--- config.mk ---
export PLATFORM = ihp-sg13g2
export DESIGN_NAME = mem_port_arbiter
export DESIGN_NICKNAME = d
export VERILOG_FILES = /design/src/rtl/mips_mem_pkg.sv /design/src/rtl/mem_arb_starve_ctr.sv /design/src/rtl/mem_port_arbiter.sv
export SDC_FILE = /design/constraint.sdc
export NUM_CORES = 1
export LEC_CHECK = 0
export BUFFER_PORTS_ARGS = -buffer_cell sg13g2_buf_2
export CORE_ASPECT_RATIO = 0.75
export CORE_MARGIN = 22
export CORE_UTILIZATION = 45
export DETAILED_ROUTE_END_ITERATION = 8
export HOLD_SLACK_MARGIN = 0.06
export PLACE_DENSITY = 0.83
export RECOVER_POWER = 50
export SLEW_MARGIN = 20
export SYNTH_ARGS = -nofsm -noshare
export SYNTH_HDL_FRONTEND = slang
export SYNTH_SLANG_ARGS = --single-unit
--- constraint.sdc ---
create_clock -name clk -period 1.1 [get_ports clk]
set_clock_uncertainty 0.1 [all_clocks]
set_input_delay 0.22 -clock clk [delete_from_list [all_inputs] [get_ports clk]]
set_output_delay 0.22 -clock clk [all_outputs]
set_load 0.005 [all_outputs]
--- src/rtl/mips_mem_pkg.sv ---
// Shared types and defaults for the unified-memory port arbiter.
// Holds the FSM state encoding, grant owner codes and default limits.
package mips_mem_pkg;

   typedef enum logic [1:0] {
      ST_IDLE  = 2'd0,
      ST_ISSUE = 2'd1,
      ST_WAIT  = 2'd2,
      ST_RESP  = 2'd3
   } arb_state_t;

   localparam logic [1:0] OWN_NONE  = 2'b00;
   localparam logic [1:0] OWN_FETCH = 2'b01;
   localparam logic [1:0] OWN_DATA  = 2'b10;

   localparam int DEF_STARVE_MAX = 3;
   localparam int DEF_TIMEOUT    = 15;

endpackage

--- src/rtl/mem_arb_starve_ctr.sv ---
// Counts consecutive fetch losses to data; once the count saturates,
// fetch is forced to win the next contended arbitration.
module mem_arb_starve_ctr
   import mips_mem_pkg::*;
#(
   parameter int STARVE_MAX = DEF_STARVE_MAX
) (
   input  logic clk,
   input  logic rst_n,
   input  logic i_req,
   input  logic grant_fetch,
   input  logic grant_data,
   output logic force_fetch
);

   localparam int CNT_W = $clog2(STARVE_MAX + 2);
   localparam logic [CNT_W-1:0] CNT_MAX = CNT_W'(STARVE_MAX);

   logic [CNT_W-1:0] starve_cnt;

   // A loss only counts when fetch was actually asking for the bus.
   always_ff @(posedge clk) begin
      if (!rst_n) begin
         starve_cnt <= '0;
      end else if (grant_fetch) begin
         starve_cnt <= '0;
      end else if (grant_data && i_req && (starve_cnt != CNT_MAX)) begin
         starve_cnt <= starve_cnt + CNT_W'(1);
      end
   end

   assign force_fetch = (starve_cnt == CNT_MAX);

endmodule

--- src/rtl/mem_port_arbiter.sv ---
// Serialises fetch and data accesses onto one single-port memory, with
// data priority, fetch starvation protection and a sticky ack timeout.
module mem_port_arbiter
   import mips_mem_pkg::*;
#(
   parameter int ADDR_W     = 32,
   parameter int DATA_W     = 32,
   parameter int STARVE_MAX = DEF_STARVE_MAX,
   parameter int TIMEOUT    = DEF_TIMEOUT
) (
   input  logic              clk,
   input  logic              rst_n,
   input  logic              i_req,
   input  logic [ADDR_W-1:0] i_addr,
   output logic [DATA_W-1:0] i_rdata,
   output logic              i_ready,
   input  logic              d_req,
   input  logic              d_we,
   input  logic [ADDR_W-1:0] d_addr,
   input  logic [DATA_W-1:0] d_wdata,
   output logic [DATA_W-1:0] d_rdata,
   output logic              d_ready,
   output logic              mem_en,
   output logic              mem_we,
   output logic [ADDR_W-1:0] mem_addr,
   output logic [DATA_W-1:0] mem_wdata,
   input  logic [DATA_W-1:0] mem_rdata,
   input  logic              mem_ack,
   output logic              stall,
   output logic [1:0]        owner,
   output logic              bus_err
);

   localparam int WCNT_W = $clog2(TIMEOUT + 2);
   localparam logic [WCNT_W-1:0] WCNT_LIMIT = WCNT_W'(TIMEOUT);

   arb_state_t        state_q, state_d;
   logic [1:0]        owner_q, owner_d;
   logic [ADDR_W-1:0] addr_q, addr_d;
   logic              we_q, we_d;
   logic [DATA_W-1:0] wdata_q, wdata_d;
   logic [DATA_W-1:0] rdata_q, rdata_d;
   logic [WCNT_W-1:0] wait_cnt_q, wait_cnt_d;
   logic              err_q, err_d;
   logic              grant_fetch, grant_data, force_fetch;

   mem_arb_starve_ctr #(
      .STARVE_MAX(STARVE_MAX)
   ) u_starve (
      .clk        (clk),
      .rst_n      (rst_n),
      .i_req      (i_req),
      .grant_fetch(grant_fetch),
      .grant_data (grant_data),
      .force_fetch(force_fetch)
   );

   always_ff @(posedge clk) begin
      if (!rst_n) begin
         state_q    <= ST_IDLE;
         owner_q    <= OWN_NONE;
         addr_q     <= '0;
         we_q       <= 1'b0;
         wdata_q    <= '0;
         rdata_q    <= '0;
         wait_cnt_q <= '0;
         err_q      <= 1'b0;
      end else begin
         state_q    <= state_d;
         owner_q    <= owner_d;
         addr_q     <= addr_d;
         we_q       <= we_d;
         wdata_q    <= wdata_d;
         rdata_q    <= rdata_d;
         wait_cnt_q <= wait_cnt_d;
         err_q      <= err_d;
      end
   end

   // Requests are only looked at in IDLE; a stray ack elsewhere falls through.
   always_comb begin
      state_d     = state_q;
      owner_d     = owner_q;
      addr_d      = addr_q;
      we_d        = we_q;
      wdata_d     = wdata_q;
      rdata_d     = rdata_q;
      wait_cnt_d  = wait_cnt_q;
      err_d       = err_q;
      grant_fetch = 1'b0;
      grant_data  = 1'b0;

      case (state_q)
         ST_IDLE: begin
            if (i_req && (!d_req || force_fetch)) begin
               grant_fetch = 1'b1;
            end else if (d_req) begin
               grant_data = 1'b1;
            end
            if (grant_fetch) begin
               owner_d    = OWN_FETCH;
               addr_d     = i_addr;
               we_d       = 1'b0;
               wdata_d    = '0;
               wait_cnt_d = '0;
               state_d    = ST_ISSUE;
            end else if (grant_data) begin
               owner_d    = OWN_DATA;
               addr_d     = d_addr;
               we_d       = d_we;
               wdata_d    = d_wdata;
               wait_cnt_d = '0;
               state_d    = ST_ISSUE;
            end
         end
         ST_ISSUE: begin
            if (mem_ack) begin
               rdata_d = mem_rdata;
               state_d = ST_RESP;
            end else begin
               wait_cnt_d = WCNT_W'(1);
               state_d    = ST_WAIT;
            end
         end
         ST_WAIT: begin
            if (mem_ack) begin
               rdata_d = mem_rdata;
               state_d = ST_RESP;
            end else if (wait_cnt_q == WCNT_LIMIT) begin
               err_d   = 1'b1;
               rdata_d = '0;
               state_d = ST_RESP;
            end else begin
               wait_cnt_d = wait_cnt_q + WCNT_W'(1);
            end
         end
         ST_RESP: begin
            owner_d    = OWN_NONE;
            wait_cnt_d = '0;
            state_d    = ST_IDLE;
         end
      endcase
   end

   assign mem_en    = (state_q == ST_ISSUE);
   assign mem_we    = mem_en & we_q;
   assign mem_addr  = addr_q;
   assign mem_wdata = wdata_q;

   assign i_ready = (state_q == ST_RESP) && (owner_q == OWN_FETCH);
   assign d_ready = (state_q == ST_RESP) && (owner_q == OWN_DATA);
   assign i_rdata = i_ready ? rdata_q : '0;
   assign d_rdata = (d_ready && !we_q) ? rdata_q : '0;

   assign stall   = (i_req & ~i_ready) | (d_req & ~d_ready);
   assign owner   = owner_q;
   assign bus_err = err_q;

endmodule

### Yosys cells after proc, flatten, opt, wreduce, memory -nomap -nowiden

Cells that the tools add are included.

* add/subtract/negate cells: 2
* equal/unequal tests: 14
* mux-type cells: 34
* bitwise operators: 8
* reduce and logical (&&, ||, !) cells: 20

Operators by type and width (number)
* $mux 32: 9
* $pmux 32 s2: 1
* $mux 5: 5
* $pmux 5 s4: 1
* $mux 2: 6
* $mux 1: 10
* $pmux 2 s4: 1
* $eq 2x2->1 const B: 3
* $logic_and 1x1->1: 6
* $ne 2x2->1 const B: 3
* $ne 3x3->1 const B: 2
* $reduce_and 2->1: 3
* $reduce_and 3->1: 2
* $reduce_bool 2->1: 3
* $add 5x1->5 const B: 1
* $eq 5x4->1 const B: 1
* $eq 2x1->1 const B: 2
* $not 1->1: 4
* $pmux 2 s2: 1
* $reduce_and 4->1: 1
* $add 3x1->3 const B: 1
* $and 1x1->1: 3
* $eq 3x2->1 const B: 1
* $ne 3x2->1 const B: 1
* other kinds (6): 7

* flip-flop bits (word level): 110
* output and inout bits: 136
* word-level logic and storage cells: 87

### Logic depth before layout (Yosys ltp)

Gate-level depths: netlist (run 1).

* word-level depth: 8
* gate-level depth with buffers: 8
* gate-level depth less buffers: 4

### Hierarchy

A second synthesis (run 1) with hierarchy kept.

* cells, all modules: 721
* area total of the unflattened synthesis: 10779.3 um^2

By module, submodules not included
* mem_port_arbiter: instances 1, cells each 703, area an instance 10501.7 um^2, seq. area each 5241.8 um^2
* mem_arb_starve_ctr: instances 1, cells each 18, area an instance 277.6 um^2, seq. area each 147.0 um^2

### Worst setup path after synthesis (run 1)

No wires, ideal clock.

* path type: register to output
* start point: reg state_q[0]
* end point: out i_rdata[23]
* arrival: 777 ps
* data required time: 780 ps
* slack: 3 ps
* cell stages (with the launch flop): 7
* path buffers: 3
* path through: dfrbpq_1 > buf_4 > nand2_1 > nor3_1 > buf_2 > buf_4 > and2_1

* longest elaborated chain between the ends: 3

RTL lines
* start: declaration: RTL line mem_port_arbiter.sv:37 `arb_state_t state_q, state_d;`
* start signal: assignment: RTL line mem_port_arbiter.sv:69 `state_q <= state_d;`
* $eq 2x2->1: RTL line mem_port_arbiter.sv:150 `assign i_ready = (state_q == ST_RESP) && (owner_q == OWN_FETCH);`
* $logic_and 1x1->1: RTL line mem_port_arbiter.sv:150
* named net i_ready: RTL line mem_port_arbiter.sv:16 `output logic i_ready,`
* $mux 32: RTL line mem_port_arbiter.sv:152 `assign i_rdata = i_ready ? rdata_q : '0;`
* end: declaration: RTL line mem_port_arbiter.sv:15 `output logic [DATA_W-1:0] i_rdata,`

The timed path passes the listed nets, and every way through them passes these cells.

### Final worst setup path (run 1)

* start point: reg owner_q[0] (netlist: owner[0])
* end point: out stall

* longest elaborated chain between the ends: 5
* elaborated cells between the ends (all ways): 9

RTL lines
* start: declaration: RTL line mem_port_arbiter.sv:38 `logic [1:0] owner_q, owner_d;`
* start signal: assignment: RTL line mem_port_arbiter.sv:70 `owner_q <= owner_d;`
* $eq 2x1->1 / $eq 2x2->1 (equally long branches): RTL line mem_port_arbiter.sv:150, mem_port_arbiter.sv:151
* $logic_and 1x1->1 (on tied branches): RTL line mem_port_arbiter.sv:150, mem_port_arbiter.sv:151
* $not 1->1: RTL line mem_port_arbiter.sv:155 `assign stall = (i_req & ~i_ready) | (d_req & ~d_ready);`
* $and 1x1->1: RTL line mem_port_arbiter.sv:155
* $or 1x1->1 *: RTL line mem_port_arbiter.sv:155
* end: declaration: RTL line mem_port_arbiter.sv:29 `output logic stall,`

Every way passes the cells marked *; elsewhere a longest branch is shown, timed or not.

==> results of run 1 <==
[cell families (layout without fill, tap and decap cells)]
group | Yosys count | count (layout) | synth area share
XOR/XNOR | 1 | 1 | 0.00140
AO/OA/AOI/OAI | 131 | 131 | 0.119
other | 1 | 110 | 0.000701
buffers and inverters | 101 | 620 | 0.0999
multiplexers | 2 | 2 | 0.00350
flip-flops | 110 | 110 | 0.520
AND/OR/NAND/NOR | 298 | 298 | 0.255
[metrics by stage]
stage,util,TNS (ns)
final,0.863,-47.55
after global routing,0.863,-58.96
after CTS,0.819,-28.65
after detailed placement,0.649,-10.18
after global placement,0.649,-5.31
after floorplan,-,0
[cell type report]
type | instances | area (um2)
clock buffer | 17 | 749
timing repair buffer | 563 | 7590
fill | 653 | 3080
inverter | 38 | 209
sequential | 110 | 5400
multi-input combinational | 432 | 4620
clock inverter | 2 | 10.9
tie | 110 | 798
[flip-flops by register name (all words and copies together), names as in the netlist]
name,flops
mem_wdata,32
owner,2
bus_err,1
state_q,2
wait_cnt_q,5
u_starve.starve_cnt,3
we_q,1
rdata_q,32
mem_addr,32
[worst max-delay path: stages, from the launching register on]
cell	delay, ns
dfrbpq_2	0.19
inv_2	0.04
nand4_1	0.10
buf_4	0.15
o21ai_1	0.14
o21ai_1	0.14
buf_2	0.12
[repair_timing]
action                                  in CTS  in global routing
hold buffers                               108                  3
pin swaps                                  105                 41
endpoints found under the setup margin     164                178
endpoints found under the hold margin       94                  3
resized for setup                          135                113
setup buffers                               20                 32
gates cloned                                 0                  0
[cell usage in the layout, fill, tap and decap left out, types with 13 or more instances in the layout]
master,n
buf_16,39
dlygate4sd3_1,111
buf_8,66
inv_1,39
buf_1,98
a21oi_1,27
nor3_1,36
tiehi,110
dfrbpq_1,105
and3_1,13
nand3_1,51
buf_2,252
nand2_1,49
a21oi_2,24
nor3_2,64
buf_4,14
o21ai_1,65
nand2_2,23
and2_1,34
[routing by layer]
layer	global-route usage	vias to the layer above	routed length, um
Metal5	0	-	136
Metal4	0.0195	22	4910
Metal3	0.175	584	16100
Metal2	0.353	3686	23000
Metal1	-	3446	-
[worst paths after layout]
path	from	endpoint	cells past startpoint
worst min register to register	mem_wdata[1]	mem_wdata[1]	2
worst max register to register	state_q[0]	rdata_q[2]	11
worst max-delay path	owner[0]	stall	6
worst min-delay path	d_addr[10]	mem_addr[10]	3
[power breakdown]
part | internal [mW] | total, mW | switching (mW)
registers | 5.99 | 6.18 | 0.189
clock network | 2.18 | 3.37 | 1.19
logic | 1.96 | 3.43 | 1.47
==> results.json, run 1 <==
{
  "rows": 34,
  "path_class": "flip-flop to output pin",
  "rsz0062_at_grt": "true",
  "cp-end-kind": "output pin",
  "p_leak_nw": 437,
  "start_kind": "flip-flop",
  "yosys-top-cells-area": "dfrbpq_1, nor3_1, o21ai_1",
  "antenna_found_initial": 0,
  "grt_remaining_overflow": 0,
  "p_per_area_nw_per_um2": 670,
  "n_antenna_cell": 0,
  "synth_seq_area_share": 0.520,
  "drt_first_pass_iters": 5,
  "first_global_vias": 6918,
  "area_growth_pct": 87.1,
  "worstPathMaxFanout": 8,
  "finalCriticalPeriod_ns": 1.49,
  "setup_ws_ns": -0.387,
  "drt_iter0_drc": 617,
  "violations": "max-fanout violations, negative setup slack",
  "yosysTopAreaCellShare": 0.520,
  "synth_area_um2": 10400,
  "cp.arrival_ns": 1.17,
  "final_area_um2": 19400,
  "cts_sinks": 110,
  "post-place-cells": 1097,
  "cap_violations": 0,
  "drv_slew": 0,
  "initial_core_util": 0.461,
  "pre_cts_slack_ns": -0.142,
  "nNetsFinal": 1406,
  "worst_hold_slack_ns": 0.0692,
  "wl_um": 44200,
  "finalSetupViolCount": 178,
  "worstHoldPathType": "primary input to flip-flop",
  "core_um2": 22500,
  "taps": 0,
  "finalPower_mw": 13.0,
  "pin_count": 270,
  "grt_max_degree": 17,
  "ys_ff_latch": 110,
  "syn_inst": 644,
  "synth.most_common_cell": "dfrbpq_1",
  "ant_nets": 0,
  "yosysUniqueCellTypes": 29,
  "fin_cells": 1272,
  "track_usage": 0.131,
  "syn_area_per_cell_um2": 16.1,
  "root_buffer": "buf_8",
  "placed_area_um2": 14600,
  "drcViolationCount": 0,
  "final_layout_size_suffix_gt1_frac": 0.391,
  "reg2reg_slack_ns": -0.37,
  "timing.final.crit_share": 1.35,
  "die-width_um": 219,
  "clock_path_buffers": 2,
  "grt_pass1_wl_um": 56000,
  "gp_congestion": 0.622,
  "portBuffers": 269,
  "synth-warning-count": 1,
  "ys_top_cells_by_count": "dfrbpq_1, nor3_1, nand2_1",
  "hold_viol": 0,
  "synth_ff_type": "dfrbpq_1",
  "outcome": "finished with violations",
  "cts_tree": "done",
  "die-area_um2": 38400,
  "cts_buffers": 17,
  "max_freq_ghz": 0.672,
  "hpwl_um": 24100,
  "max_slew.worst_pin.slew_ns": 0.214,
  "wl_per_cell_um": 34.7,
  "required_ns": 0.78,
  "ir_drop_v": 0.0293,
  "htreeDepth": 4,
  "route.vias.total": 7738,
  "clk_pin_slew_ns": 0.03,
  "max_slew_margin": 0.915,
  "viasPerCell": 6.08,
  "die_y_um": 175,
  "drv_fanout": 1,
  "synth_top_area_cell": "dfrbpq_1",
  "clk_latency_ns": 0.30
}
Power figures use the tool's default switching activity.
==> run 2, diff against run 1 <==
CORE_ASPECT_RATIO = 2   (was 0.75)
==> results.json, run 2 (synthesized netlist as in run 1, its figures left out) <==
{
  "final_area_um2": 19200,
  "area_growth_pct": 85.1,
  "mostFrequentLayoutCell": "buf_2",
  "pin_count": 270,
  "core_um2": 22700,
  "power_frac_clock": 0.264,
  "n_antenna_cell": 0,
  "clock_path_buffers": 2,
  "hold_end": "mem_addr[29]",
  "rsz0062_at_grt": "true",
  "finalCriticalPeriod_ns": 1.57,
  "cap_violations": 0,
  "cts_sinks": 110,
  "worstHoldPathType": "primary input to flip-flop",
  "initial_core_util": 0.457,
  "pwr-share-comb": 0.259,
  "switching_power_mw": 3.01,
  "cts_tree": "done",
  "ir_drop_v": 0.0267,
  "rows": 56,
  "rr_worst_depth": 9,
  "start_kind": "flip-flop",
  "outcome": "finished with violations",
  "violations": "max-fanout violations, negative setup slack",
  "first_global_vias": 7790,
  "swShare": 0.231,
  "timing.rr.start": "state_q[1]",
  "ant_nets": 0,
  "multi_input_area_um2": 4690,
  "clk_latency_ns": 0.30,
  "slowest_delay_ns": 0.20,
  "max_slew_margin": 0.921,
  "hpwl_um": 24600,
  "wl_um": 48400,
  "route.vias.total": 8217,
  "clk_pin_slew_ns": 0.03,
  "drv_fanout": 1,
  "root_buffer": "buf_8",
  "worstPathMaxFanout": 8,
  "rr_endpoint": "mem_addr[31]",
  "max_freq_ghz": 0.637,
  "seqPwrFrac": 0.477,
  "cp-startpoint": "state_q[1]",
  "portBuffers": 269,
  "grt_pass1_wl_um": 63200,
  "track_usage": 0.149,
  "p_per_area_nw_per_um2": 679,
  "crit_chain": "buf_8 -> nand4_1 -> buf_2 -> buf_8 -> buf_16 -> nor3_1 -> buf_2",
  "cts_buffers": 17,
  "taps": 0,
  "timing.final.crit_share": 1.43,
  "drv_slew": 0,
  "wl_per_cell_um": 38.2,
  "max_slew.worst_pin.slew_ns": 0.199,
  "reg2reg_slack_ns": -0.28,
  "crit_slowest_cell": "dfrbpq_2",
  "nFillCells": 614,
  "setup_ws_ns": -0.469,
  "min_from": "i_addr[29]",
  "die-width_um": 151,
  "post-place-cells": 1103,
  "nNetsFinal": 1401,
  "drcViolationCount": 0,
  "fin_cells": 1267,
  "cp-end-kind": "output pin",
  "cp.arrival_ns": 1.25,
  "finalPower_mw": 13.0,
  "grt_max_degree": 17,
  "placed_area_um2": 14500,
  "setup_tns_ns": -43.55,
  "viasPerCell": 6.49,
  "htreeDepth": 4,
  "die_y_um": 259,
  "path_class": "flip-flop to output pin",
  "min_path_cells": 3,
  "required_ns": 0.78,
  "antenna_found_initial": 0,
  "grt_remaining_overflow": 0,
  "p_leak_nw": 464,
  "final_layout_size_suffix_gt1_frac": 0.414,
  "hold_viol": 0,
  "gp_congestion": 0.633,
  "layout.area.seq_um2": 5390,
  "die-area_um2": 39100,
  "pre_cts_slack_ns": -0.114,
  "p_int_mw": 9.99,
  "drt_first_pass_iters": 5,
  "finalSetupViolCount": 177,
  "drt_iter0_drc": 820,
  "final_cell_mix": "buf_2, dlygate4sd3_1, tiehi"
}
[run 2: cell types whose count changed in the layout (fill, tap and decap cells not counted), sizes merged]
cell / delta
dlygate4sd3: +7
buf: -12
[run 2: per-layer routing]
layer / routed length, um / global-route usage
Metal5: 248 / 0
Metal3: 20400 / 0.219
Metal4: 6160 / 0.0322
Metal2: 21600 / 0.371
[run 2: area by class of cell]
| type | count | area share |
|---|---|---|
| tie cells | 110 | 0.0417 |
| multi-input cells | 432 | 0.245 |
| inverters | 38 | 0.0108 |
| clock inverters | 2 | 0.000568 |
| repair buffers | 558 | 0.381 |
| clock buffers | 17 | 0.0391 |
| flip-flops and latches | 110 | 0.281 |
[run 2: what timing repair did]
action / CTS / global route
gates resized for setup: 140 / 78
endpoints found under the setup margin: 170 / 178
pin swaps: 92 / 35
hold endpoints to repair: 97 / 1
hold buffers: 117 / 1
setup buffers: 21 / 9
[run 2: how the worst max path moves through the flow]
stage	cells after the start	slack (ns)	to
after global placement	8	-0.08	mem_addr[6]
after floorplan	6	0.003	i_rdata[23]
after detailed placement	7	-0.11	mem_wdata[13]
after CTS	6	-0.37	d_rdata[11]
after global routing	7	-0.57	d_rdata[8]
final	7	-0.47	d_rdata[8]
[run 2: power groups by stage]
stage / registers [mW] / logic [mW] / clock network [mW]
2_1_floorplan: 6.15 / 0.960 / 0
3_3_place_gp: 6.16 / 1.84 / 0
3_5_place_dp: 6.18 / 1.88 / 0
4_1_cts: 6.13 / 2.83 / 3.36
5_1_grt: 6.21 / 3.50 / 3.58
6_report: 6.20 / 3.37 / 3.44
[run 2: metrics by stage]
step | util | hold slack (ns)
4_1_cts | 0.816 | 0.0641
5_1_grt | 0.846 | 0.0744
3_3_place_gp | 0.638 | 0.173
3_5_place_dp | 0.638 | 0.176
2_1_floorplan | - | 0.156
6_report | 0.846 | 0.0995
[run 2: critical path: cells and delay by family, from the launching register on]
family | cells | cell delay, ns
flops | 1 | 0.20
buf+inv | 5 | 0.51
simple gates | 2 | 0.25
==> run 3, diff against run 2 <==
CTS_CLUSTER_DIAMETER = 100   (was default)
SETUP_SLACK_MARGIN = 0.02   (was default)
==> results.json, run 3 (synthesized netlist as in run 1, its figures left out) <==
{
  "p_int_mw": 9.97,
  "ant_nets": 0,
  "cp-end-kind": "output pin",
  "cap_violations": 0,
  "final_cell_mix": "buf_2, dlygate4sd3_1, tiehi",
  "root_buffer": "buf_8",
  "grt_max_degree": 17,
  "mostFrequentLayoutCell": "buf_2",
  "cts_buffers": 17,
  "track_usage": 0.140,
  "hpwl_um": 24900,
  "route.vias.total": 8139,
  "cts_tree": "done",
  "core_um2": 22700,
  "grt_pass1_wl_um": 59500,
  "portBuffers": 269,
  "finalSetupViolCount": 177,
  "htreeDepth": 4,
  "cts_sinks": 110,
  "area_growth_pct": 83.5,
  "wl_um": 48600,
  "viasPerCell": 6.43,
  "pin_count": 270,
  "first_global_vias": 7454,
  "violations": "max-fanout violations, negative setup slack",
  "outcome": "finished with violations",
  "p_leak_nw": 467,
  "switching_power_mw": 3.02,
  "n_antenna_cell": 0,
  "crit_slowest_cell": "dfrbpq_2",
  "rows": 56,
  "die_y_um": 259,
  "drt_iter0_drc": 986,
  "drv_slew": 0,
  "max_freq_ghz": 0.674,
  "path_class": "flip-flop to output pin",
  "finalCriticalPeriod_ns": 1.48,
  "drt_first_pass_iters": 5,
  "rr_worst_depth": 9,
  "ir_drop_v": 0.00999,
  "setup_ws_ns": -0.383,
  "cp.arrival_ns": 1.16,
  "min_path_cells": 3,
  "grt_remaining_overflow": 0,
  "worstPathMaxFanout": 8,
  "critPathBufInv": 4,
  "hold_viol": 0,
  "critPathTopFamily": "buffers and inverters",
  "finalPower_mw": 13.0,
  "clk_pin_slew_ns": 0.03,
  "worstHoldPathType": "primary input to flip-flop",
  "clock_path_buffers": 2,
  "die-area_um2": 39100,
  "drcViolationCount": 0,
  "nNetsFinal": 1399,
  "required_ns": 0.78,
  "swShare": 0.232,
  "final_layout_size_suffix_gt1_frac": 0.387,
  "setup_tns_ns": -45.22,
  "max_slew.worst_pin.slew_ns": 0.274,
  "die-width_um": 151,
  "p_per_area_nw_per_um2": 684,
  "gp_congestion": 0.610,
  "crit_cells": 6,
  "slowest_delay_ns": 0.20,
  "crit_chain": "buf_1 -> nand4_1 -> buf_4 -> buf_16 -> nor3_1 -> buf_2",
  "wl_per_cell_um": 38.5,
  "clk_latency_ns": 0.30,
  "antenna_found_initial": 0,
  "start_kind": "flip-flop",
  "drv_fanout": 1,
  "seqPwrFrac": 0.478,
  "rsz0062_at_grt": "true",
  "power_frac_clock": 0.263,
  "timing.final.crit_share": 1.35,
  "taps": 0,
  "max_slew_margin": 0.891,
  "pwr-share-comb": 0.259,
  "initial_core_util": 0.457
}
-- run 3: cell count changes in the layout (fill, tap and decap cells not counted), sizes merged --
cell         change
buf              +4
dlygate4sd3      -6
-- run 3: final timing paths --
kind | endpoint | start | slack [ns]
setup / recovery | d_rdata[7] | state_q[0] | -0.38
setup reg to reg | rdata_q[22] | state_q[1] | -0.30
hold / removal | mem_addr[9] | d_addr[9] | 0.09
hold reg to reg | mem_wdata[26] | mem_wdata[26] | 0.22
-- run 3: routing by layer --
layer | global-route usage | routed length (um) | up-vias | share of wire
Metal1 | - | - | 3430 | -
Metal2 | 0.369 | 22200 | 3914 | 0.46
Metal3 | 0.198 | 19900 | 769 | 0.41
Metal4 | 0.0181 | 6380 | 26 | 0.13
Metal5 | 0 | 175 | - | 0.0036
-- run 3: power by group through the flow --
stage	registers, mW	logic (mW)	clock network (mW)
5_1_grt	6.22	3.49	3.55
2_1_floorplan	6.15	0.964	0
4_1_cts	6.14	2.42	3.34
3_5_place_dp	6.19	1.87	0
3_3_place_gp	6.17	1.84	0
6_report	6.20	3.37	3.42
-- run 3: tightest hold or removal path, cell delays in order --
cell    delay [ns]
buf_2         0.07
nor3_2        0.11
nor3_1        0.06
-- run 3: final cells by class --
cell class	instances	area, um2
clock buffer	17	749
clock inverter	2	10.9
fill	643	3660
inverter	38	207
multi-input combinational	432	4730
sequential	110	5390
tie	110	798
timing repair buffer	556	7110
-- run 3: what timing repair did --
action	4_1_cts	5_1_grt
endpoints found under the setup margin	172	178
resized for setup	105	117
setup buffers	14	27
pin swaps	74	77
hold buffers	110	2
hold endpoints to repair	95	2
-- run 3: metrics by stage --
stage          hold slack (ns)  worst slack [ns]   util  std cells  cell area [um2]
6_report                0.0917            -0.383  0.838       1265            19000
5_1_grt                 0.0637            -0.444  0.838       1265            19000
4_1_cts                 0.0601            -0.358  0.787       1238            17800
3_5_place_dp             0.173            -0.234  0.638       1097            14500
3_3_place_gp             0.166            -0.146  0.638       1097            14500
2_1_floorplan            0.156            0.0173      -        753            11200
